$ cat src/rtl/axi4s_rq_read_gen_if.sv
`timescale 1ns/1ps
// Bundle of command, RQ request, RC completion and status signals for the
// PCIe memory-read request generator.
interface axi4s_rq_read_gen_if #(
  parameter int DATA_WIDTH = 256,
  parameter int RQ_USER_W  = 60,
  parameter int RC_USER_W  = 75
);
  logic [63:0]            cmd_addr;
  logic [10:0]            cmd_len;
  logic                   cmd_valid;
  logic                   cmd_ready;
  logic [7:0]             cmd_tag;

  logic [DATA_WIDTH-1:0]  rq_tdata;
  logic [RQ_USER_W-1:0]   rq_tuser;
  logic [7:0]             rq_tkeep;
  logic                   rq_tlast;
  logic                   rq_tvalid;
  logic                   rq_tready;

  logic [DATA_WIDTH-1:0]  rc_tdata;
  logic [RC_USER_W-1:0]   rc_tuser;
  logic                   rc_tlast;
  logic                   rc_tvalid;
  logic                   rc_tready;

  logic                   done_vld;
  logic [7:0]             done_tag;
  logic [2:0]             done_sts;
  logic                   err_unexp;
  logic [8:0]             outstanding;

  modport master (
    input  cmd_addr, cmd_len, cmd_valid,
    output cmd_ready, cmd_tag,
    output rq_tdata, rq_tuser, rq_tkeep, rq_tlast, rq_tvalid,
    input  rq_tready,
    input  rc_tdata, rc_tuser, rc_tlast, rc_tvalid,
    output rc_tready,
    output done_vld, done_tag, done_sts, err_unexp, outstanding
  );

  modport slave (
    output cmd_addr, cmd_len, cmd_valid,
    input  cmd_ready, cmd_tag,
    input  rq_tdata, rq_tuser, rq_tkeep, rq_tlast, rq_tvalid,
    output rq_tready,
    output rc_tdata, rc_tuser, rc_tlast, rc_tvalid,
    input  rc_tready,
    input  done_vld, done_tag, done_sts, err_unexp, outstanding
  );
endinterface

$ cat src/rtl/axi4s_rq_read_gen.sv
`timescale 1ns/1ps
// Issues single-beat PCIe Memory Read descriptors on RQ with tags from a pool,
// and retires tags when the RC stream reports their final completion.
module axi4s_rq_read_gen #(
  parameter int          TAGS      = 32,
  parameter int          MAX_RD_DW = 128,
  parameter logic [15:0] REQ_ID    = 16'h0
) (
  input  logic                 clk,
  input  logic                 rst_n,
  axi4s_rq_read_gen_if.master  bus
);

  typedef enum logic {RC_FIRST, RC_BODY} rc_state_t;

  rc_state_t        rc_state, rc_state_next;
  logic [TAGS-1:0]  busy, busy_next, alloc_mask, free_mask;
  logic [8:0]       busy_count, outstanding;
  logic [7:0]       free_idx;
  logic             any_free;
  logic             run;
  logic             cmd_fire;
  logic             rc_beat, rc_first_beat;
  logic [7:0]       rc_tag;
  logic             tag_busy, tag_done;
  logic             rq_tvalid;
  logic [127:0]     rq_desc;
  logic [7:0]       rq_be;
  logic             done_vld, err_unexp;
  logic [7:0]       done_tag;
  logic [2:0]       done_sts;
  logic             unused_bits;

  // Lowest-index free tag: scanning downward lets the last hit win.
  // NOTE: every always_comb output gets a default first so no latch is inferred.
  always_comb begin
    free_idx = '0;
    any_free = 1'b0;
    for (int i = TAGS - 1; i >= 0; i--) begin
      if (!busy[i]) begin
        free_idx = 8'(i);
        any_free = 1'b1;
      end
    end
  end

  // run doubles as rc_tready; it also keeps the command side quiet in reset.
  assign bus.cmd_ready = run && any_free && (!rq_tvalid || bus.rq_tready);
  assign bus.cmd_tag   = run ? free_idx : '0;
  assign cmd_fire      = bus.cmd_valid && bus.cmd_ready;

  assign rc_beat       = bus.rc_tvalid && run;
  assign rc_first_beat = rc_beat && (rc_state == RC_FIRST);
  assign rc_tag        = bus.rc_tdata[71:64];

  // Tags at or above TAGS never match, so they fall out as unexpected.
  always_comb begin
    tag_busy = 1'b0;
    for (int i = 0; i < TAGS; i++) begin
      if (rc_tag == 8'(i)) tag_busy = busy[i];
    end
  end

  assign tag_done = rc_first_beat && tag_busy && bus.rc_tdata[30];

  always_comb begin
    alloc_mask = '0;
    free_mask  = '0;
    busy_count = '0;
    for (int i = 0; i < TAGS; i++) begin
      if (cmd_fire && (free_idx == 8'(i))) alloc_mask[i] = 1'b1;
      if (tag_done && (rc_tag == 8'(i)))   free_mask[i]  = 1'b1;
    end
    busy_next = (busy | alloc_mask) & ~free_mask;
    for (int i = 0; i < TAGS; i++) busy_count = busy_count + 9'(busy_next[i]);
  end

  always_comb begin
    rc_state_next = rc_state;
    if (rc_beat) rc_state_next = bus.rc_tlast ? RC_FIRST : RC_BODY;
  end

  // NOTE: sequential state uses non-blocking assignments only.
  always_ff @(posedge clk or negedge rst_n) begin
    if (!rst_n) rc_state <= RC_FIRST;
    else        rc_state <= rc_state_next;
  end

  // NOTE: the tag bitmap is a flop vector, not a RAM, so resetting it is cheap and required.
  always_ff @(posedge clk or negedge rst_n) begin
    if (!rst_n) begin
      run         <= 1'b0;
      busy        <= '0;
      outstanding <= '0;
      rq_tvalid   <= 1'b0;
      rq_desc     <= '0;
      rq_be       <= '0;
      done_vld    <= 1'b0;
      done_tag    <= '0;
      done_sts    <= '0;
      err_unexp   <= 1'b0;
    end else begin
      run         <= 1'b1;
      busy        <= busy_next;
      outstanding <= busy_count;
      if (cmd_fire) begin
        rq_tvalid <= 1'b1;
        rq_desc   <= {24'h0, free_idx, REQ_ID, 1'b0, 4'b0000,
                      bus.cmd_len, bus.cmd_addr[63:2], 2'b00};
        rq_be     <= {(bus.cmd_len == 11'd1) ? 4'h0 : 4'hF, 4'hF};
      end else if (bus.rq_tready) begin
        rq_tvalid <= 1'b0;
      end
      done_vld  <= tag_done;
      if (tag_done) begin
        done_tag <= rc_tag;
        done_sts <= bus.rc_tdata[45:43];
      end
      err_unexp <= rc_first_beat && !tag_busy;
    end
  end

  always_comb begin
    bus.rq_tdata        = '0;
    bus.rq_tdata[127:0] = rq_desc;
    bus.rq_tuser        = '0;
    bus.rq_tuser[7:0]   = rq_be;
  end

  assign bus.rq_tkeep    = 8'h0F;
  assign bus.rq_tlast    = 1'b1;
  assign bus.rq_tvalid   = rq_tvalid;
  assign bus.rc_tready   = run;
  assign bus.done_vld    = done_vld;
  assign bus.done_tag    = done_tag;
  assign bus.done_sts    = done_sts;
  assign bus.err_unexp   = err_unexp;
  assign bus.outstanding = outstanding;

  // Length legality is the command source's responsibility; these fields are not interpreted.
  assign unused_bits = ^{bus.rc_tuser, bus.rc_tdata[255:72], bus.rc_tdata[63:46],
                         bus.rc_tdata[42:31], bus.rc_tdata[29:0], bus.cmd_addr[1:0],
                         MAX_RD_DW[0]};

endmodule

$ cat src/flat_wrapper.sv
// flat-port wrapper written by rule: the top's interface ports become plain ports
module axi4s_rq_read_gen_flat 
#(
  parameter int          TAGS      = 32,
  parameter int          MAX_RD_DW = 128,
  parameter logic [15:0] REQ_ID    = 16'h0
)
  (clk, rst_n, bus_cmd_addr, bus_cmd_len, bus_cmd_valid, bus_cmd_ready, bus_cmd_tag, bus_rq_tdata, bus_rq_tuser, bus_rq_tkeep, bus_rq_tlast, bus_rq_tvalid, bus_rq_tready, bus_rc_tdata, bus_rc_tuser, bus_rc_tlast, bus_rc_tvalid, bus_rc_tready, bus_done_vld, bus_done_tag, bus_done_sts, bus_err_unexp, bus_outstanding);
  axi4s_rq_read_gen_if bus_i ();
  input  logic clk;
  input  logic rst_n;
  input wire logic [$bits(bus_i.cmd_addr)-1:0] bus_cmd_addr;
  input wire logic [$bits(bus_i.cmd_len)-1:0] bus_cmd_len;
  input wire logic [$bits(bus_i.cmd_valid)-1:0] bus_cmd_valid;
  output wire logic [$bits(bus_i.cmd_ready)-1:0] bus_cmd_ready;
  output wire logic [$bits(bus_i.cmd_tag)-1:0] bus_cmd_tag;
  output wire logic [$bits(bus_i.rq_tdata)-1:0] bus_rq_tdata;
  output wire logic [$bits(bus_i.rq_tuser)-1:0] bus_rq_tuser;
  output wire logic [$bits(bus_i.rq_tkeep)-1:0] bus_rq_tkeep;
  output wire logic [$bits(bus_i.rq_tlast)-1:0] bus_rq_tlast;
  output wire logic [$bits(bus_i.rq_tvalid)-1:0] bus_rq_tvalid;
  input wire logic [$bits(bus_i.rq_tready)-1:0] bus_rq_tready;
  input wire logic [$bits(bus_i.rc_tdata)-1:0] bus_rc_tdata;
  input wire logic [$bits(bus_i.rc_tuser)-1:0] bus_rc_tuser;
  input wire logic [$bits(bus_i.rc_tlast)-1:0] bus_rc_tlast;
  input wire logic [$bits(bus_i.rc_tvalid)-1:0] bus_rc_tvalid;
  output wire logic [$bits(bus_i.rc_tready)-1:0] bus_rc_tready;
  output wire logic [$bits(bus_i.done_vld)-1:0] bus_done_vld;
  output wire logic [$bits(bus_i.done_tag)-1:0] bus_done_tag;
  output wire logic [$bits(bus_i.done_sts)-1:0] bus_done_sts;
  output wire logic [$bits(bus_i.err_unexp)-1:0] bus_err_unexp;
  output wire logic [$bits(bus_i.outstanding)-1:0] bus_outstanding;
  assign bus_i.cmd_addr = bus_cmd_addr;
  assign bus_i.cmd_len = bus_cmd_len;
  assign bus_i.cmd_valid = bus_cmd_valid;
  assign bus_cmd_ready = bus_i.cmd_ready;
  assign bus_cmd_tag = bus_i.cmd_tag;
  assign bus_rq_tdata = bus_i.rq_tdata;
  assign bus_rq_tuser = bus_i.rq_tuser;
  assign bus_rq_tkeep = bus_i.rq_tkeep;
  assign bus_rq_tlast = bus_i.rq_tlast;
  assign bus_rq_tvalid = bus_i.rq_tvalid;
  assign bus_i.rq_tready = bus_rq_tready;
  assign bus_i.rc_tdata = bus_rc_tdata;
  assign bus_i.rc_tuser = bus_rc_tuser;
  assign bus_i.rc_tlast = bus_rc_tlast;
  assign bus_i.rc_tvalid = bus_rc_tvalid;
  assign bus_rc_tready = bus_i.rc_tready;
  assign bus_done_vld = bus_i.done_vld;
  assign bus_done_tag = bus_i.done_tag;
  assign bus_done_sts = bus_i.done_sts;
  assign bus_err_unexp = bus_i.err_unexp;
  assign bus_outstanding = bus_i.outstanding;
  axi4s_rq_read_gen #(.TAGS(TAGS), .MAX_RD_DW(MAX_RD_DW), .REQ_ID(REQ_ID)) u_core (.clk(clk), .rst_n(rst_n), .bus(bus_i));
endmodule
$ cat config.mk
export PLATFORM = asap7
export DESIGN_NAME = axi4s_rq_read_gen_flat
export DESIGN_NICKNAME = d
export VERILOG_FILES = /design/src/rtl/axi4s_rq_read_gen_if.sv /design/src/rtl/axi4s_rq_read_gen.sv /design/src/flat_wrapper.sv
export SDC_FILE = /design/constraint.sdc
export NUM_CORES = 1
export LEC_CHECK = 0
export ABC_CLOCK_PERIOD_IN_PS = 1120
export BUFFER_PORTS_ARGS = -buffer_cell BUFx4_ASAP7_75t_R
export CAP_MARGIN = 20
export CORE_AREA = 1 1 25.2 25.4
export CORNER = TC
export DETAILED_ROUTE_END_ITERATION = 10
export DIE_AREA = 0 0 26.2 26.4
export GPL_TIMING_DRIVEN = 0
export PLACE_DENSITY = 0.52
export REMOVE_ABC_BUFFERS = 1
export SYNTH_ARGS = -nofsm -noshare
export SYNTH_HDL_FRONTEND = slang
export SYNTH_SLANG_ARGS = --single-unit
$ cat constraint.sdc
# times in ps, capacitances in fF
create_clock -name clk -period 1120 [get_ports clk]
set_input_delay 224 -clock clk [delete_from_list [all_inputs] [get_ports clk]]
set_output_delay 224 -clock clk [all_outputs]
set_load 10 [all_outputs]
$ cat asap7_excerpts/config.mk
# Some lines of asap7/config.mk
# A value set with ?= is a default, which the design's own settings replace.
export DONT_USE_CELLS          = *x1p*_ASAP7* *xp*_ASAP7*
export DONT_USE_CELLS          += SDF* ICG*
export MIN_ROUTING_LAYER       ?= M2
export MIN_CLK_ROUTING_LAYER   ?= M4
export MAX_ROUTING_LAYER       ?= M7
$ cat asap7_excerpts/tech.lef
# Some lines of asap7/lef/asap7_tech_1x_201209.lef
LAYER M2
  TYPE ROUTING ;
  DIRECTION HORIZONTAL ;
  WIDTH 0.018 ;
  PITCH 0.045 0.036 ;
END M2
LAYER M3
  TYPE ROUTING ;
  DIRECTION VERTICAL ;
  PITCH 0.036 ;
  WIDTH 0.018 ;
END M3
LAYER M4
  TYPE ROUTING ;
  DIRECTION HORIZONTAL ;
  PITCH 0.048 ;
  WIDTH 0.024 ;
END M4
LAYER M5
  TYPE ROUTING ;
  DIRECTION VERTICAL ;
  PITCH 0.048 ;
  WIDTH 0.024 ;
END M5
LAYER M6
  TYPE ROUTING ;
  DIRECTION HORIZONTAL ;
  PITCH 0.064 ;
  WIDTH 0.032 ;
END M6
LAYER M7
  TYPE ROUTING ;
  DIRECTION VERTICAL ;
  PITCH 0.064 ;
  WIDTH 0.032 ;
  TYPE ROUTING ;
  DIRECTION VERTICAL ;
END M7
# Some lines of asap7/lef/asap7sc7p5t_28_R_1x_220121a.lef
SITE asap7sc7p5t
  CLASS CORE ;
  SIZE 0.054 BY 0.270 ;
END asap7sc7p5t
$ cat asap7_excerpts/setRC.tcl
# Some lines of asap7/setRC.tcl
# kohm/um and fF/um, for estimates until the routed wires are extracted.
set_layer_rc -layer M2 -resistance 4.62311E-02 -capacitance 1.84542E-01
set_layer_rc -layer M3 -resistance 3.63251E-02 -capacitance 1.53955E-01
set_layer_rc -layer M4 -resistance 2.03083E-02 -capacitance 1.89434E-01
set_layer_rc -layer M5 -resistance 1.93005E-02 -capacitance 1.71593E-01
set_layer_rc -layer M6 -resistance 1.18619E-02 -capacitance 1.76146E-01
set_layer_rc -layer M7 -resistance 1.25311E-02 -capacitance 1.47030E-01
set_wire_rc -signal -resistance 3.23151E-02 -capacitance 1.73323E-01
set_wire_rc -clock -resistance 5.13971E-02 -capacitance 1.44549E-01
$ cat asap7_excerpts/cells.lib
/* Excerpt of the cell library that the flow read, with its values unchanged. It holds, for a
   selection of cell families, the type with the most total area after synthesis (run 1). It also
   covers part of the worst setup path after synthesis (run 1). Some of that path's arcs have their
   delay table, with only the index points near the path's slews and loads. Where several tables fit
   an arc's edges, the slowest sets its delay; tables that set no delay on this path are left out.
   Units and nominal conditions, the same in each file, are given once. Everything else is left out.
   */
/* asap7/lib/NLDM/asap7sc7p5t_AO_RVT_TT_nldm_211120.lib.gz */
library (asap7sc7p5t_AO_RVT_TT_nldm_211120) {
  delay_model : table_lookup;
  capacitive_load_unit (1,ff);
  leakage_power_unit : "1pW";
  time_unit : "1ps";
  voltage_unit : "1V";
  input_threshold_pct_fall : 50;
  input_threshold_pct_rise : 50;
  nom_temperature : 25;
  nom_voltage : 0.7;
  output_threshold_pct_fall : 50;
  output_threshold_pct_rise : 50;
  slew_lower_threshold_pct_fall : 10;
  slew_lower_threshold_pct_rise : 10;
  slew_upper_threshold_pct_fall : 90;
  slew_upper_threshold_pct_rise : 90;
  operating_conditions (PVT_0P7V_25C) {
    process : 1;
    temperature : 25;
    voltage : 0.7;
  }
  lu_table_template (delay_template_7x7_x1) {
    variable_1 : input_net_transition;
    variable_2 : total_output_net_capacitance;
  }
  cell (AO21x1_ASAP7_75t_R) {
    area : 0.08748;
    leakage_power () {
      value : 121.333;
    }
    pin (Y) {
      direction : output;
      function : "(A1 * A2) + (B)";
    }
    pin (A1) {
      direction : input;
      capacitance : 0.556025;
    }
    pin (A2) {
      direction : input;
      capacitance : 0.57002;
    }
    pin (B) {
      direction : input;
      capacitance : 0.570737;
    }
  }
  cell (AO21x2_ASAP7_75t_R) {
    area : 0.10206;
    pin (Y) {
      direction : output;
      function : "(A1 * A2) + (B)";
      timing () {
        related_pin : "A1";
        timing_sense : positive_unate;
        timing_type : combinational;
        cell_fall (delay_template_7x7_x1) {
          index_1 ("5, 10, 20, 40");
          index_2 ("2.88, 5.76, 11.52");
          values ( \
            "27.7812, 33.5188, 43.5906", \
            "29.1681, 34.9186, 45.0047", \
            "32.4551, 38.2093, 48.3022", \
            "38.66, 44.4161, 54.5548" \
          );
        }
      }
    }
    pin (A1) {
      direction : input;
      capacitance : 0.556339;
    }
    pin (A2) {
      direction : input;
      capacitance : 0.5718;
    }
    pin (B) {
      direction : input;
      capacitance : 0.572446;
    }
  }
}
/* asap7/lib/NLDM/asap7sc7p5t_INVBUF_RVT_TT_nldm_220122.lib.gz */
library (asap7sc7p5t_INVBUF_RVT_TT_nldm_211120) {
  lu_table_template (delay_template_7x7_x1) {
    variable_1 : input_net_transition;
    variable_2 : total_output_net_capacitance;
  }
  cell (BUFx2_ASAP7_75t_R) {
    area : 0.0729;
    leakage_power () {
      value : 136.426;
    }
    pin (Y) {
      direction : output;
      function : "A";
    }
    pin (A) {
      direction : input;
      capacitance : 0.534279;
    }
  }
  cell (INVx1_ASAP7_75t_R) {
    area : 0.04374;
    pin (Y) {
      direction : output;
      function : "!A";
      timing () {
        related_pin : "A";
        timing_sense : negative_unate;
        timing_type : combinational;
        cell_rise (delay_template_7x7_x1) {
          index_1 ("20, 40");
          index_2 ("0.72, 1.44, 2.88");
          values ( \
            "11.5932, 15.2686, 21.1646", \
            "15.6899, 20.6986, 28.2361" \
          );
        }
      }
    }
    pin (A) {
      direction : input;
      capacitance : 0.619928;
    }
  }
}
/* asap7/lib/NLDM/asap7sc7p5t_SEQ_RVT_TT_nldm_220123.lib */
library (asap7sc7p5t_SEQ_RVT_TT_nldm_220123) {
  cell (DFFASRHQNx1_ASAP7_75t_R) {
    area : 0.37908;
    leakage_power () {
      value : 288.555;
    }
    pin (QN) {
      direction : output;
      function : "IQN";
    }
    pin (CLK) {
      direction : input;
      capacitance : 0.462899;
    }
    pin (D) {
      direction : input;
      capacitance : 0.561679;
    }
    pin (RESETN) {
      direction : input;
      capacitance : 0.73979;
    }
    pin (SETN) {
      direction : input;
      capacitance : 1.07945;
    }
    ff (IQN,IQNN) {
      clear : "!SETN";
      clocked_on : "CLK";
      next_state : "!D";
      preset : "!RESETN";
    }
  }
}
/* asap7/lib/NLDM/asap7sc7p5t_SIMPLE_RVT_TT_nldm_211120.lib.gz */
library (asap7sc7p5t_SIMPLE_RVT_TT_nldm_211120) {
  lu_table_template (delay_template_7x7_x1) {
    variable_1 : input_net_transition;
    variable_2 : total_output_net_capacitance;
  }
  cell (FAx1_ASAP7_75t_R) {
    area : 0.20412;
    pin (CON) {
      direction : output;
      function : "(!A * !B) + (!A * !CI) + (!B * !CI)";
      timing () {
        related_pin : "A";
        timing_sense : negative_unate;
        timing_type : combinational;
        when : "(B * !CI)";
        cell_rise (delay_template_7x7_x1) {
          index_1 ("20, 40");
          index_2 ("0.72, 1.44, 2.88");
          values ( \
            "23.9436, 29.6903, 41.0582", \
            "29.1153, 35.0914, 46.5197" \
          );
        }
      }
    }
    pin (SN) {
      direction : output;
      function : "(A * B * !CI) + (A * !B * CI) + (!A * B * CI) + (!A * !B * !CI)";
    }
    pin (A) {
      direction : input;
      capacitance : 1.82696;
    }
    pin (B) {
      direction : input;
      capacitance : 1.99671;
    }
    pin (CI) {
      direction : input;
      capacitance : 1.49446;
    }
  }
  cell (XNOR2x2_ASAP7_75t_R) {
    area : 0.16038;
    pin (Y) {
      direction : output;
      function : "(A * B) + (!A * !B)";
      timing () {
        related_pin : "B";
        timing_sense : negative_unate;
        timing_type : combinational;
        when : "!A";
        cell_rise (delay_template_7x7_x1) {
          index_1 ("10, 20, 40");
          index_2 ("1.44, 2.88");
          values ( \
            "29.7374, 33.0178", \
            "32.7222, 36.0274", \
            "37.669, 40.9712" \
          );
        }
      }
    }
    pin (A) {
      direction : input;
      capacitance : 0.972655;
    }
    pin (B) {
      direction : input;
      capacitance : 0.940348;
    }
  }
}
Yosys cells after proc, flatten, opt, wreduce, memory -nomap -nowiden
Cells that the tools add are included.

operators by class
  add/sub/neg operators = 31
  equality and inequality tests = 63
  multiplexer cells = 165
  bitwise gates (word level) = 4
  reduce and logical (&&, ||, !) cells = 78

operator list
  operator               number
  $add A9 B1 Y9          30
  $eq A8 B5 Y1 const B   32
  $mux W8                32
  $mux W1                131
  $eq A8 B4 Y1 const B   16
  $logic_and A1 B1 Y1    72
  $eq A8 B3 Y1 const B   8
  $and A32 B32 Y32       1
  $eq A8 B2 Y1 const B   4
  $not A32 Y32           1
  $or A32 B32 Y32        1
  $eq A8 B1 Y1 const B   2
  $logic_not A8 Y1       2
  $eq A11 B1 Y1 const B  1
  $mux W5                1
  $mux W4                1
  $add A1 B1 Y2          1
  $logic_not A1 Y1       2
  $reduce_bool A2 Y1     1
  $logic_or A1 B1 Y1     1
  $not A1 Y1             1

word-level totals
  bits in registers = 146
  output and inout bits = 358
  logic and storage cells = 352

Longest topological paths before layout
Gate-level depths: netlist (run 1).

  depth in word-level cells = 70
  mapped depth = 30
  gate-level depth less buffers = 29

Worst setup path after synthesis (run 1)
No wires, ideal clock.

  kind = input port to flip-flop
  start point = input bus_rc_tdata[69]
  end point = register u_core.outstanding[3] (netlist: u_core.bus.outstanding[3])
  library setup time = 18.8 ps
  arrival time = 1113.1 ps
  required time = 1101.2 ps
  setup slack = -11.9 ps
  stages = 27
  path buffers = 0
  cells stage by stage = OR4x2 > OR3x2 > OR3x1 > AND5x1 > AO31x2 > AO211x2 > AO21x2 > OA22x2 > FAx1 > XNOR2x2 > FAx1 > INVx1 > FAx1 > INVx1 > FAx1 > INVx1 > FAx1 > INVx1 > FAx1 > INVx1 > FAx1 > INVx1 > FAx1 > INVx1 > FAx1 > XNOR2x2 > XNOR2x2

between the ends
  longest elaborated chain between the ends = 70
  elaborated cells on any way between the ends = 163
  those cells by class = add/sub (31); eq/ne (31); mux (64); bitwise (2); reduce/logical (35)

ends and longest elaborated chain
  element                            RTL line                                          RTL
  start, declared                    flat_wrapper.sv:23                                input wire logic [$bits(bus_i.rc_tdata)-1:0] bus_rc_tdata;
  $logic_not A8 Y1                   axi4s_rq_read_gen.sv:60, axi4s_rq_read_gen.sv:72
  $mux W1 (32 in series)             axi4s_rq_read_gen.sv:60                           if (rc_tag == 8'(i)) tag_busy = busy[i];
  $logic_and A1 B1 Y1 (2 in series)  axi4s_rq_read_gen.sv:64                           assign tag_done = rc_first_beat && tag_busy && bus.rc_tdata[30];
  $logic_and A1 B1 Y1 (*)            axi4s_rq_read_gen.sv:72                           if (tag_done && (rc_tag == 8'(i))) free_mask[i] = 1'b1;
  $mux W1 (*)                        axi4s_rq_read_gen.sv:72
  $not A32 Y32 (*)                   axi4s_rq_read_gen.sv:74                           busy_next = (busy | alloc_mask) & ~free_mask;
  $and A32 B32 Y32 (*)               axi4s_rq_read_gen.sv:74
  net u_core.busy_next[0]            axi4s_rq_read_gen.sv:17                           logic [TAGS-1:0] busy, busy_next, alloc_mask, free_mask;
  $add A1 B1 Y2 (*)                  axi4s_rq_read_gen.sv:75                           for (int i = 0; i < TAGS; i++) busy_count = busy_count + 9'(busy_next[i]);
  $add A9 B1 Y9 (*) (30 in series)   axi4s_rq_read_gen.sv:75
  net u_core.busy_count[3]           axi4s_rq_read_gen.sv:18                           logic [8:0] busy_count, outstanding;
  end signal, assigned               axi4s_rq_read_gen.sv:105                          outstanding <= busy_count;
  end, declared                      axi4s_rq_read_gen.sv:18

Mark *: on every way through the listed nets, which the timed path passes. The rest lies on a longest branch.
A chain may end at the register's enable or synchronous reset.

Final worst setup path (run 1)
  start point = input bus_rc_tdata[70]
  end point = register u_core.outstanding[3] (netlist: u_core.bus.outstanding[3])

The elaborated chain is that of the path after synthesis.

The excerpt's cells in the synthesized netlist (run 1)
cells by type
  cell                           number  area (µm²)
  DFFASRHQNx1                    134     50.797
  BUFx2                          291     21.214
  AO21x1                         118     10.323
  INVx1                          173     7.567
  FAx1                           25      5.103
  XNOR2x2                        5       0.802
  AO21x2                         1       0.102
  types not in the excerpt (33)  331     33.228
  total                          1078    129.135

Cell delays on the worst setup path before layout (run 1)
No wires, ideal clock.

launch
  kind = input port to flip-flop
  arrival at the input port = 224.0 ps

arc by arc
  cell              pins       edges         slew at the input (ps)  load capacitance (fF)  arc delay (ps)  arrival at the output (ps)
  OR4x2             D -> Y     fall -> fall  0.0                     4.44                   53.1            277.1
  OR3x2             C -> Y     fall -> fall  28.1                    3.80                   46.0            323.1
  OR3x1             C -> Y     fall -> fall  22.7                    0.49                   30.5            353.6
  AND5x1            E -> Y     fall -> fall  10.6                    1.03                   26.1            379.7
  AO31x2            A2 -> Y    fall -> fall  11.3                    2.02                   22.1            401.8
  AO211x2           A1 -> Y    fall -> fall  11.2                    4.22                   31.3            433.2
  AO21x2            A1 -> Y    fall -> fall  19.9                    4.07                   34.8            468.0
  OA22x2            B1 -> Y    fall -> fall  20.2                    2.77                   33.5            501.4
  FAx1              A -> SN    fall -> rise  16.5                    2.45                   68.9            570.3
  XNOR2x2           A -> Y     rise -> fall  78.8                    2.00                   50.9            621.2
  FAx1              B -> CON   fall -> rise  14.7                    2.00                   33.8            655.0
  FAx1              CON -> SN  rise -> fall  54.8                    0.62                   19.6            674.6
  [... 4 more ...]  n/a        n/a           n/a                     n/a                    n/a             n/a
  INVx1             A -> Y     fall -> rise  25.7                    1.82                   18.5            812.0
  FAx1              A -> SN    rise -> fall  22.4                    0.62                   40.8            852.8
  INVx1             A -> Y     fall -> rise  25.3                    1.82                   18.4            871.2
  FAx1              A -> SN    rise -> rise  22.2                    0.62                   37.3            908.5
  INVx1             A -> Y     rise -> fall  34.2                    1.83                   18.2            926.7
  FAx1              A -> CON   fall -> rise  20.2                    0.62                   23.2            949.9
  INVx1             A -> Y     rise -> fall  36.8                    1.49                   17.4            967.3
  FAx1              CI -> CON  fall -> rise  19.0                    1.74                   31.0            998.3
  INVx1             A -> Y     rise -> fall  50.6                    1.49                   19.7            1018.0
  FAx1              CI -> CON  fall -> rise  21.8                    0.97                   25.7            1043.7
  XNOR2x2           A -> Y     rise -> fall  39.6                    0.84                   41.6            1085.3
  XNOR2x2           B -> Y     fall -> rise  10.1                    0.56                   27.8            1113.1

end of the path
  arrival time = 1113.1 ps
  required time = 1101.2 ps
  setup slack = -11.9 ps

==> results of run 1 <==
sequential cells by signal, summed over array words and instances, names as in the netlist:
| register | cells |
|---|---|
| u_core.bus.done_sts | 3 |
| u_core.bus.done_tag | 8 |
| u_core.bus.done_vld | 1 |
| u_core.bus.err_unexp | 1 |
| u_core.bus.outstanding | 6 |
| u_core.bus.rc_tready | 1 |
| u_core.bus.rq_tvalid | 1 |
| u_core.busy | 32 |
| u_core.rc_state | 1 |
| u_core.rq_be | 2 |
| u_core.rq_desc | 78 |
timing repair:
action                                 in CTS  in global routing
endpoints found under the hold margin       0                  0
setup endpoints to repair                   5                  4
hold buffers                                0                  0
pin swaps                                  24                 29
gates resized for setup                    10                 13
setup buffers                              15                  6
gates cloned                                2                  1
per-stage QoR:
stage / util, % / worst slack (ps)
floorplan: - / -187
global placement: 25.6 / -424
detailed placement: 26.0 / -173
CTS: 27.5 / 5.82
global route: 27.7 / -20.3
finish: 27.7 / 14.3
worst max-delay path: cells and delay by family:
| family | cells | cell delay (ps) |
|---|---|---|
| simple gates | 3 | 129 |
| fa+ha+maj | 9 | 347 |
| buf+inv | 9 | 174 |
| xor+xnor | 3 | 109 |
| compound gates | 5 | 171 |
worst max path at each step:
stage                           startpoint                                   to  slack, ps  cells after the start
after floorplan              bus_rq_tready  u_core.bus.outstanding[3]$_DFF_PN0_       -187                     25
after global placement       bus_rq_tready  u_core.bus.outstanding[3]$_DFF_PN0_       -424                     26
after detailed placement  bus_rc_tdata[68]  u_core.bus.outstanding[3]$_DFF_PN0_       -173                     30
after CTS                 bus_rc_tdata[65]  u_core.bus.outstanding[3]$_DFF_PN0_          6                     29
after global routing      bus_rc_tdata[70]  u_core.bus.outstanding[3]$_DFF_PN0_        -20                     29
final                     bus_rc_tdata[70]  u_core.bus.outstanding[3]$_DFF_PN0_         14                     29
placed cells by master, fill, tap and decap left out, types with 4 or more instances in the layout:
cell,instances
TIELOx1,240
BUFx4,199
INVx1,170
TIEHIx1,140
DFFASRHQNx1,134
AO21x1,116
AND3x1,97
OA21x2,46
OAI21x1,25
FAx1,25
OR3x1,24
AND2x2,24
BUFx3,19
NAND2x1,17
BUFx16f,16
OR4x1,15
OR2x2,15
AOI21x1,14
NOR2x1,13
BUFx10,7
XNOR2x2,5
OA211x2,4
BUFx6f,4
metal layers:
| layer | wire length [µm] | GRT usage [%] | vias to the layer above | part of all wire (%) |
|---|---|---|---|---|
| M1 | - | - | 3461 | - |
| M2 | 1350 | 13.8 | 5375 | 36 |
| M3 | 1640 | 11.6 | 858 | 44 |
| M4 | 603 | 4.04 | 191 | 16 |
| M5 | 175 | 2.03 | 0 | 4.6 |
| M6 | 0 | 0 | 0 | 0 |
| M7 | 0 | 0 | - | 0 |
layout make-up:
class                   count  share of cell area (%)
flip-flops and latches    134                    31.3
tie cells                 380                    10.2
well taps                 180                    3.24
repair buffers            231                    15.3
clock inverters             8                   0.476
multi-input cells         480                    30.8
clock buffers              22                    3.86
inverters                 174                    4.75
cells by family (layout without fill, tap and decap cells):
kind of cell	count (synthesis)	count (layout)	share of synthesized area, %
AOI/OAI and AO/OA	222	225	17.7
DFF	134	134	39.3
xor gates and xnor gates	6	6	0.745
other	2	380	0.0677
adders and majority gates	27	27	4.15
buffers and inverters	465	435	22.3
and+or+nand+nor	222	222	15.6
where the power goes:
part	internal, mW	switching [mW]
sequential	0.195	0.0138
combinational	0.151	0.350
clock	0.122	0.0708
==> results.md, run 1 <==
- Along the worst hold path, the cell count comes to 1.
- The critical-path cell with the highest stage delay is OR4x2.
- The endpoint of the most critical register-to-register path is u_core.bus.outstanding[3]$_DFF_PN0_.
- Across the VDD grid, the largest voltage drop is 1.24 mV.
- The synthesized design devotes to its leading area cell type 39.3% of total area.
- Clock tree synthesis selected as its root buffer the cell BUFx8.
- The layout overhead on the synthesized area is 25.6%.
- The register cell area after layout is 50.8 µm².
- Across the run, the number of max-cap violations was 0.
- After routing the design area is 162 µm².
- The worst hold margin is 57.2 ps.
- 770 I/O pins were placed.
- The design draws 902 µW.
- For the worst setup path, the data required time is 1175 ps.
- The startpoint identified for the worst hold timing path is u_core.rq_desc[100]$_DFFE_PN0P_.
- The chip width is 26.2 µm.
- For this run, the number of standard cells in the final layout without fillers is 1609.
- In this design, the stage delay of the slowest critical-path cell is 58 ps.
- The min-delay analysis places its worst path in the category flip-flop to flip-flop.
- The longest clock path from root to sink contains 2 buffers.
- The worst hold endpoint is u_core.rq_desc[100]$_DFFE_PN0P_.
- Among all flip-flop cells after synthesis, the most frequent one is DFFASRHQNx1.
- The share of flip-flops with an asynchronous set or reset after synthesis is 100%.
- Summing the sequential cell areas from Yosys gives 39.3% of the chip area.
- For this run, design rule violations remaining after detail routing come to 0.
- Dividing the final minimum period by the clock period gives 98.7%.
- The maximum operating frequency is 0.904 GHz.
- The iteration-0 DRC count of the detailed router is 192.
- The weighted congestion reported at the end of routability-driven placement is 0.577.
- The number of iterations in the first detailed-routing pass is 4.
- The flow ran to the end, and the final reports show no timing, DRC or antenna violations.
- For the worst setup path, the data arrival time is 1161 ps.
- The total overflow left after global routing is 0.
- The reported leakage power is 133 nW.
- The count of final max-slew check failures is 0.
- On the final layout, the worst clock skew is 10.5 ps.
- TritonCTS built the clock tree.
- The number of global-route vias before repair is 9027.
- 0 antenna diodes ended up in the layout.
- In the final layout, the share of cells above drive strength 1 is 26.9%.
- The floorplan step defined a die boundary enclosing 692 µm².
- The clock transition at the register clock pins on the worst setup and hold paths after CTS is 12 ps.
- The largest net degree at the start of global routing is 79.
- The setup path with the least slack is of type input port to flip-flop.
- The post-synthesis instance area is 129 µm².
- The number of cells on the worst reg-to-reg path is 29.
- The leading area contributor after synthesis is DFFASRHQNx1.
- The count of buffers added on input and output ports is 203.
- The relative max-transition margin is 47.1%.
- The area occupied by multi-input gates is 49.9 µm².
- The placed instance count is 1555.
- The slew at the pin closest to its max-slew limit is 169 ps.
- The number of setup violations in the final report is 0.
- The layout has 2662 filler cells.
- The routed layout has 9885 vias.
- The number of hold-slack violations in the final timing report was 0.
- Row generation in the floorplan step produced 90 rows.
- The half-perimeter wire length of the detailed placement result is 2.86 mm.
- The most repeated cell in the gate-level netlist after synthesis is BUFx2.
- The final net count is 1855.
- The flip-flop and latch count after synthesis is 134.
- The core region is 587 µm².
- The shortest period the worst path allows is 1106 ps.
- By area the synthesized netlist is led by DFFASRHQNx1 39%, BUFx2 16%, AO21x1 8.0%.
- STA classifies the critical path endpoint as a flip-flop.
- Global routing used 6.35% of the available tracks.
- The average cell area after synthesis is 0.120 µm².
- The number of H-tree branching levels is 4.
- The initial utilization of the core area, before any placement, comes to 22.0%.
- The number of library cell types mapped by synthesis is 40.
- The number of sinks handled by clock tree synthesis is 134.
- In this run the remaining antenna-violating nets after routing total 0.
- The number of clock buffers added by TritonCTS is 17.
- After synthesis, the most frequently instantiated cells are 291 x BUFx2, 173 x INVx1, 134 x DFFASRHQNx1.
- Of all nets on the critical path, the largest fanout is 7.
- The first-pass GRT wire length is 5.34 mm.
- Adding up every negative setup slack in the final design gives 0 ps.
- After detailed routing, the average wire length per cell comes to 2.34 µm.
- The post-place instance area is 152 µm².
- The warning count from the yosys run is 1.
- Wires add up to 3.77 mm.
- In this run the critical register-to-register path is launched from u_core.busy[1]$_DFF_PN0_.
- The areal power density over the cells is 5560 nW/µm².
- Setup repair after global routing could not meet its margin everywhere.
- The later-pin clock latency in the skew report is 85 ps.
- STA classifies the critical path startpoint as an input port.
- The detailed-route vias per instance is 6.14.
- The number of standard cells after synthesis is 1078.
- The most frequent cell on the critical path is FAx1.
- The die is 26.4 µm tall.
- The register-to-register setup slack is 45 ps.
No activity file was read; power rests on OpenSTA's default activity.
==> inputs of run 2 (changes only) <==
--- a/config.mk
+++ b/config.mk
@@ -5,15 +5,15 @@
 export SDC_FILE = /design/constraint.sdc
 export NUM_CORES = 1
 export LEC_CHECK = 0
+export ABC_AREA = 1
 export ABC_CLOCK_PERIOD_IN_PS = 1120
 export BUFFER_PORTS_ARGS = -buffer_cell BUFx4_ASAP7_75t_R
 export CAP_MARGIN = 20
-export CORE_AREA = 1 1 25.2 25.4
+export CORE_AREA = 0.8 0.8 25.3 25.5
 export CORNER = TC
 export DETAILED_ROUTE_END_ITERATION = 10
-export DIE_AREA = 0 0 26.2 26.4
+export DIE_AREA = 0 0 26.1 26.3
 export GPL_TIMING_DRIVEN = 0
-export PLACE_DENSITY = 0.52
 export REMOVE_ABC_BUFFERS = 1
 export SYNTH_ARGS = -nofsm -noshare
 export SYNTH_HDL_FRONTEND = slang
==> run 2 against run 1 <==
Net effect:
- the run now ends with setup timing unresolved
- largest cell class is now multi-input combinational cells
- critical path type unchanged
- clock skew fell by 3.4 ps
- combinational power increased by 6.0%
- global-route usage down 0.43 points
- area after synthesis grew 2.7%
- register-to-register slack lost 19 ps
==> results.md, run 2 <==
- The run finished, with violations left.
- The checks that failed: setup timing.
- The warning count from the yosys run is 1.
- The half-perimeter wire length of the detailed placement result is 2.70 mm.
- The top fanout value on the critical path is 7.
- The most frequent cell on the critical path is FAx1.
- For this run, the slowest stage of the critical path takes 56 ps.
- The number of antenna diodes in the final layout is 0.
- The combined global-route utilization of all metal layers is 5.93%.
- Hold timing on the final database bottoms out at a slack of 59.3 ps.
- The iteration-0 DRC count of the detailed router is 174.
- Counting every sink on the clock net gives 134.
- The first global-routing pass estimated 5.10 mm of wire.
- The root cell of the clock tree is BUFx8.
- During I/O placement, the number of pins put on the boundary was 770.
- The number of hold-slack violations in the final timing report is 0.
- For the pin with the worst max-slew slack, the measured transition is 172 ps.
- The number of buffers and inverters on the critical path is 9.
- For the final database, setup skew stands at 7.09 ps.
- Synthesis instantiated 37 different standard cells from the library.
- By count the netlist is led by 283 x BUFx2, 204 x INVx1, 134 x DFFASRHQNx1.
- Across the VDD grid, the largest voltage drop is 1.60 mV.
- Before CTS, the worst setup slack after placement is -268 ps.
- The most common cell in the synthesized netlist is BUFx2.
- The worst setup path category is input port to flip-flop.
- The worst hold path belongs to the class flip-flop to flip-flop.
- The remaining routing DRC violations is 0.
- Of the available clock period, the critical path in the final layout requires 101%.
- The full die area is 686 µm².
- In this run the biggest area consumer among cell types represents 38.3% of the synthesized area.
- The final net count is 1917.
- The largest registers in the layout are u_core.rq_desc: 78 flops, u_core.busy: 32 flops, u_core.bus.done_tag: 8 flops.
- Using the TritonRoute via totals, the vias-per-cell ratio works out to 5.85.
- The largest net degree at the start of global routing is 79.
- The reported leakage power is 134 nW.
- The TritonCTS clock tree is built.
- The part of the Yosys area used for sequential elements is 38.3%.
- The number of setup violations in the final report is 4.
- The cell area that synthesis handed to floorplanning was 133 µm².
- The most common cell after layout, fill and taps aside is TIELOx1.
- The top cell types in the final layout, fill and taps aside, are 240 x TIELOx1, 196 x INVx1, 195 x BUFx4.
- The weighted congestion reported at the end of routability-driven placement is 0.569.
- The count of final max-slew check failures is 0.
- The number of iterations in the first detailed-routing pass is 4.
- After floorplanning, the core was divided into 91 placement rows.
- The layout overhead on the synthesized area is 27.2%.
- Sorting the synthesized cells by area gives the leading types as DFFASRHQNx1 38%, BUFx2 16%, AND3x1 7.0%.
- On the critical path the largest part of the delay comes from adder cells.
- For the finished layout, the period the worst path requires is 1127 ps.
- TritonCTS created 17 clock buffers.
- The clock passes through at most 2 buffers.
- Once the floorplan was initialized, standard cells occupied 22.1% of the core.
- The chip width is 26.1 µm.
- The routed layout has 9794 vias.
- Setup repair after global routing could not meet its margin everywhere.
- The largest register by flop count is u_core.rq_desc.
- The aggregate global routing overflow is 0.
- In this run the power density over the cells is 5480 nW/µm².
- STA classifies the critical path startpoint as an input port.
- The tool flagged a number of max-cap violations equal to 0.
- The final layout contains routed wiring with a total length of 3.42 mm.
- The worst setup path is captured at a flip-flop.
- The number of global-route vias before repair is 9353.
- The register with the most flip-flops in the layout has 78 of them.
- Derived from the worst setup path, the maximum achievable clock frequency is 0.888 GHz.
- After clock tree synthesis, the clock-pin slew on the worst setup and hold paths is 12 ps.
- The synthesized design contains 134 register bits.
- The die extent in y is 26.3 µm.
- The worst endpoint data arrival time is 1181 ps.
- The critical-path cell with the highest stage delay is FAx1.
- The count of input and output buffers is 203.
- The leading area contributor after synthesis is DFFASRHQNx1.
- Setup slack on the critical path of the routed design comes to -6.74 ps.
- After technology mapping, the gate count stands at 1132.
- Headroom to the max-slew limit came out at 46.2%.
- The number of H-tree branching levels is 4.
- In the synthesized netlist the async set-or-reset flop fraction comes to 100%.
- In the synthesized netlist the dominant register cell turns out to be DFFASRHQNx1.
- The number of buffers inserted for hold repair after clock tree synthesis is 0.
- The core area is 601 µm².
- The required time of the worst setup path is 1174 ps.
- The core occupancy in the finished layout is 28.1%.
- Dividing the detail-routed wire length by the instance count gives 2.04 µm.
- The later-pin clock latency in the skew report is 80 ps.
- The fraction of layout cells with a size suffix above 1 is 24.8%.
- A synthesized cell averages 0.117 µm².
- Once detail routing completed, the nets flagged for antenna violations numbered 0.
run 2: changes by cell type after synthesis, sizes merged, moves of 7 or more:
cell and delta:
AND2 +28, AND3 +9, AO21 -16, AOI21 +7, AOI22 +26, INV +34, NAND2 +32, NOR2 +30
OA21 -39, OR2 -13, OR3 -19, OR4 -15
run 2: report_power, final:
group	switching (mW)	internal (mW)
registers	0.0156	0.187
clock network	0.0728	0.117
logic	0.358	0.172
run 2: worst paths after layout:
| path | cells past startpoint | endpoint | slack, ps | start |
|---|---|---|---|---|
| worst max-delay path | 36 | u_core.bus.outstanding[4]$_DFF_PN0_ | -7 | bus_rc_tdata[71] |
| worst min-delay path | 1 | u_core.bus.done_tag[5]$_DFFE_PN0P_ | 59 | u_core.bus.done_tag[5]$_DFFE_PN0P_ |
| worst max register to register | 33 | u_core.bus.outstanding[2]$_DFF_PN0_ | 26 | u_core.busy[29]$_DFF_PN0_ |
| worst min register to register | 1 | u_core.bus.done_tag[5]$_DFFE_PN0P_ | 59 | u_core.bus.done_tag[5]$_DFFE_PN0P_ |
| max in group asynchronous | 2 | u_core.rq_desc[26]$_DFFE_PN0P_ | 817 | rst_n |
| min in group asynchronous | 1 | u_core.bus.done_tag[2]$_DFFE_PN0P_ | 158 | rst_n |
run 2: what timing repair did:
item                       CTS  global route
gates resized for setup     47             2
pin swaps                   41             2
gates cloned                 3             0
setup buffers               25             1
setup endpoints to repair    6             5
run 2: per-stage QoR:
stage               cells  power (mW)  setup TNS [ps]  area, µm²
floorplan            1219       0.613           -1845        128
global route         1675       0.956            -196        169
detailed placement   1614       0.732           -1402        157
finish               1675       0.924           -12.7        169
global placement     1604       0.728           -3055        154
CTS                  1674       0.930           -8.58        168
run 2: logic make-up after synthesis:
logic type | synth area share [%]
AND/OR/NAND/NOR | 18.8
other | 0.0660
flip-flops | 38.3
adder cells (fa/ha/maj) | 3.95
AO/OA/AOI/OAI | 15.1
buffers and inverters | 23.1
XOR/XNOR | 0.726
run 2: worst register-to-register path: cells and delay by family (launching register included):
family	cells	stage delay, ps
adders and majority gates	9	409
DFF	1	75
buffers and inverters	11	240
AOI/OAI and AO/OA	9	256
and+or+nand+nor	4	92
run 2: cell type report:
class | instances | area, µm²
well taps | 182 | 5.31
repair buffers | 239 | 26.7
multi-input cells | 500 | 52.3
clock buffers | 21 | 5.96
clock inverters | 11 | 1.49
inverters | 208 | 9.39
tie cells | 380 | 16.6
fillers | 2649 | 432
flip-flops and latches | 134 | 50.8
run 2: per-layer routing:
layer  GRT usage (%)  up-vias  routed length (µm)
M1                 -     3550                   -
M2              12.8     5274                1210
M6                 0        0                   0
M3              11.4      789                1560
M4              3.55      181                 525
M5              1.37        0                 121
M7                 0        -                   0
==> inputs of run 3 (changes only) <==
--- a/config.mk
+++ b/config.mk
@@ -14,7 +14,9 @@
 export DETAILED_ROUTE_END_ITERATION = 10
 export DIE_AREA = 0 0 26.1 26.3
 export GPL_TIMING_DRIVEN = 0
+export RECOVER_POWER = 25
 export REMOVE_ABC_BUFFERS = 1
+export SLEW_MARGIN = 25
 export SYNTH_ARGS = -nofsm -noshare
 export SYNTH_HDL_FRONTEND = slang
 export SYNTH_SLANG_ARGS = --single-unit
==> run 3 against run 2 <==
Net effect:
- the run still ends with setup timing unresolved
- die area unchanged
- register-to-register slack worse by 4 ps
- power down 0.16%
- core utilization down 0.080 points
- combinational power about the same
- critical path depth up 1
- sequential cell count unchanged
- critical endpoint unchanged
- highest routed layer unchanged
==> results.md, run 3 (synthesized netlist as in run 2, its figures left out) <==
- The checks that failed: setup timing.
- The first-pass GRT wire length is 5.09 mm.
- Summing all placed instances gives a cell area of 157 µm².
- By startpoint and endpoint, the worst setup path is classified as input port to flip-flop.
- In the layout the commonest cells are 240 x TIELOx1, 195 x INVx1, 194 x BUFx4.
- The largest registers in the layout are u_core.rq_desc: 78 flops, u_core.busy: 32 flops, u_core.bus.done_tag: 8 flops.
- The floorplan step defined a core boundary enclosing 601 µm².
- Global routing used 5.88% of the available tracks.
- The final antenna diode count is 0.
- The reported leakage power is 133 nW.
- The required time of the worst setup path is 1173 ps.
- The number of rows created at floorplan is 91.
- The shortest period the worst path allows is 1129 ps.
- Entering global routing, the biggest net connects 79 pins.
- Dividing the detail-routed wire length by the instance count gives 2.04 µm.
- Per report_power, the sequential group accounts for 22.0% of the total.
- Timing analysis after detailed placement gives a worst setup slack of -243 ps.
- The TritonCTS clock tree is built.
- The clock drives 134 sinks.
- The count of input and output buffers is 203.
- The core occupancy in the finished layout is 28.0%.
- The areal power density over the cells is 5490 nW/µm².
- The register-to-register setup slack is 22 ps.
- In this run switching power makes up 48.9% of total power.
- In the routed design, unresolved DRC markers number 0.
- The layout overhead on the synthesized area is 26.8%.
- Leaving out fill and tap cells, the most frequent cell in the layout is TIELOx1.
- For this run, the slowest stage of the critical path takes 51 ps.
- Clock-pin slew was measured on the worst setup and hold paths at 12 ps.
- The worst endpoint data arrival time is 1182 ps.
- The fraction of layout cells with a size suffix above 1 is 25.3%.
- The die is 26.3 µm tall.
- The initial utilization of the core area, before any placement, comes to 22.1%.
- The number of iterations in the first detailed-routing pass is 4.
- The total of max-cap violations is 0.
- The number of global-route vias before repair is 9330.
- The flow ran to the end, but the final reports show violations.
- For the final database, setup skew stands at 19.0 ps.
- The final setup TNS is -13.2 ps.
- The weighted congestion reported at the end of routability-driven placement is 0.569.
- The final net count is 1923.
- The detail route stage leaves a number of antenna-violating nets equal to 0.
- The final worst-path setup slack is -8.55 ps.
- TritonCTS created 17 clock buffers.
- The floorplan step set the die width to 26.1 µm.
- The share of power burned in the clock network is 20.5%.
- The root cell of the clock tree is BUFx8.
- Setup repair after global routing could not meet its margin everywhere.
- The number of hold-slack violations in the final timing report was 0.
- Combinational logic is responsible for 57.5% of the overall power.
- Global routing finished with a remaining overflow of 0.
- Headroom to the max-slew limit came out at 26.3%.
- The number of primary I/O pins is 770.
- For this design, the slowest cell found on the critical path is FAx1.
- Dividing the detail-routed via count by the number of cells gives 5.84.
- In this run, the number of DRC markers left after iteration 0 of detailed routing was 210.
- The total via count in the routed design is 9814.
- Summed over all layers, the routed wires come to 3.42 mm.
- The worst setup path is launched from an input port.
- The switching component of the power is 451 µW.
- The largest register by flop count is u_core.rq_desc.
- The clock passes through at most 2 buffers.
- The later-pin clock latency in the skew report is 90 ps.
- The classification of the worst-slack hold path is flip-flop to flip-flop.
- At the pin with the least slew margin, the transition time is 236 ps.
- The full die area is 686 µm².
- Counting stages on the worst path, the most repeated cell is FAx1.
- STA classifies the critical path endpoint as a flip-flop.
- The top fanout value on the critical path is 9.
- Internal power comes to 471 µW.
- The number of setup violations in the final report is 3.
- The maximum operating frequency is 0.886 GHz.
- The count of final max-slew check failures is 0.
- The area of all placed cells without fillers is 168 µm².
- The H-tree was split into 4 levels.
- The number of flip-flops in the largest register is 78.
- The worst vdd rail ir drop is 1.31 mV.
- The final clock period utilization by the worst path is 101%.
- The half-perimeter wire length of the detailed placement result is 2.71 mm.
==> run 3: cell count changes in the layout (fill, tap and decap cells not counted), sizes merged <==
cell  delta
BUF      +3
INV      +3
==> run 3: metal layers <==
metal	routed length, µm	share of wire [%]	track usage, %	up-vias
M1	-	-	-	3562
M2	1240	36	12.9	5285
M3	1560	46	11.4	796
M4	498	15	3.11	171
M5	124	3.6	1.45	0
M6	0	0	0	0
M7	0	0	0	-
==> run 3: path summary, 6_finish.rpt <==
check                                                   startpoint                                   to  cells past startpoint
worst max-delay path                              bus_rc_tdata[71]  u_core.bus.outstanding[4]$_DFF_PN0_                     37
worst max register to register           u_core.busy[28]$_DFF_PN0_  u_core.bus.outstanding[4]$_DFF_PN0_                     33
worst min-delay path            u_core.bus.done_tag[5]$_DFFE_PN0P_   u_core.bus.done_tag[5]$_DFFE_PN0P_                      1
max in group asynchronous                                    rst_n       u_core.rq_desc[20]$_DFFE_PN0P_                      3
min in group asynchronous                                    rst_n        u_core.bus.done_vld$_DFF_PN0_                      1
worst min register to register  u_core.bus.done_tag[5]$_DFFE_PN0P_   u_core.bus.done_tag[5]$_DFFE_PN0P_                      1
==> run 3: metrics by stage <==
step                      hold slack, ps  total power, mW  std cells
final                               59.2            0.923       1681
after detailed placement            60.3            0.732       1618
after global routing                59.9            0.953       1681
after CTS                           59.4            0.929       1675
after global placement              59.9            0.728       1604
after floorplan                     57.5            0.613       1219
==> run 3: cell type report <==
| cell class | instances | area, µm² |
|---|---|---|
| inverter | 208 | 9.48 |
| tie | 380 | 16.6 |
| clock inverter | 14 | 1.88 |
| tap | 182 | 5.31 |
| sequential | 134 | 50.8 |
| clock buffer | 18 | 5.51 |
| fill | 2665 | 433 |
| timing repair buffer | 245 | 26.2 |
| multi-input combinational | 500 | 52.4 |
==> run 3: what timing repair did <==
action	in CTS	in global routing
pin swaps	36	34
resized for setup	45	10
cloned	3	0
hold buffers	0	0
setup buffers	22	8
setup endpoints to repair	6	5
==> run 3: power by group through the flow <==
stage | Clock (mW) | Combinational, mW | Sequential (mW)
floorplan | 0 | 0.410 | 0.204
global placement | 0 | 0.522 | 0.206
detailed placement | 0 | 0.526 | 0.206
CTS | 0.192 | 0.533 | 0.204
global route | 0.198 | 0.550 | 0.206
finish | 0.189 | 0.530 | 0.203
==> run 3: worst max-delay path, delay by kind of cell <==
kind                       cells  cell delay, ps
adders and majority gates      9             357
buffers and inverters         10             201
and+or+nand+nor                9             186
AOI/OAI and AO/OA              7             133
xor gates and xnor gates       2              71
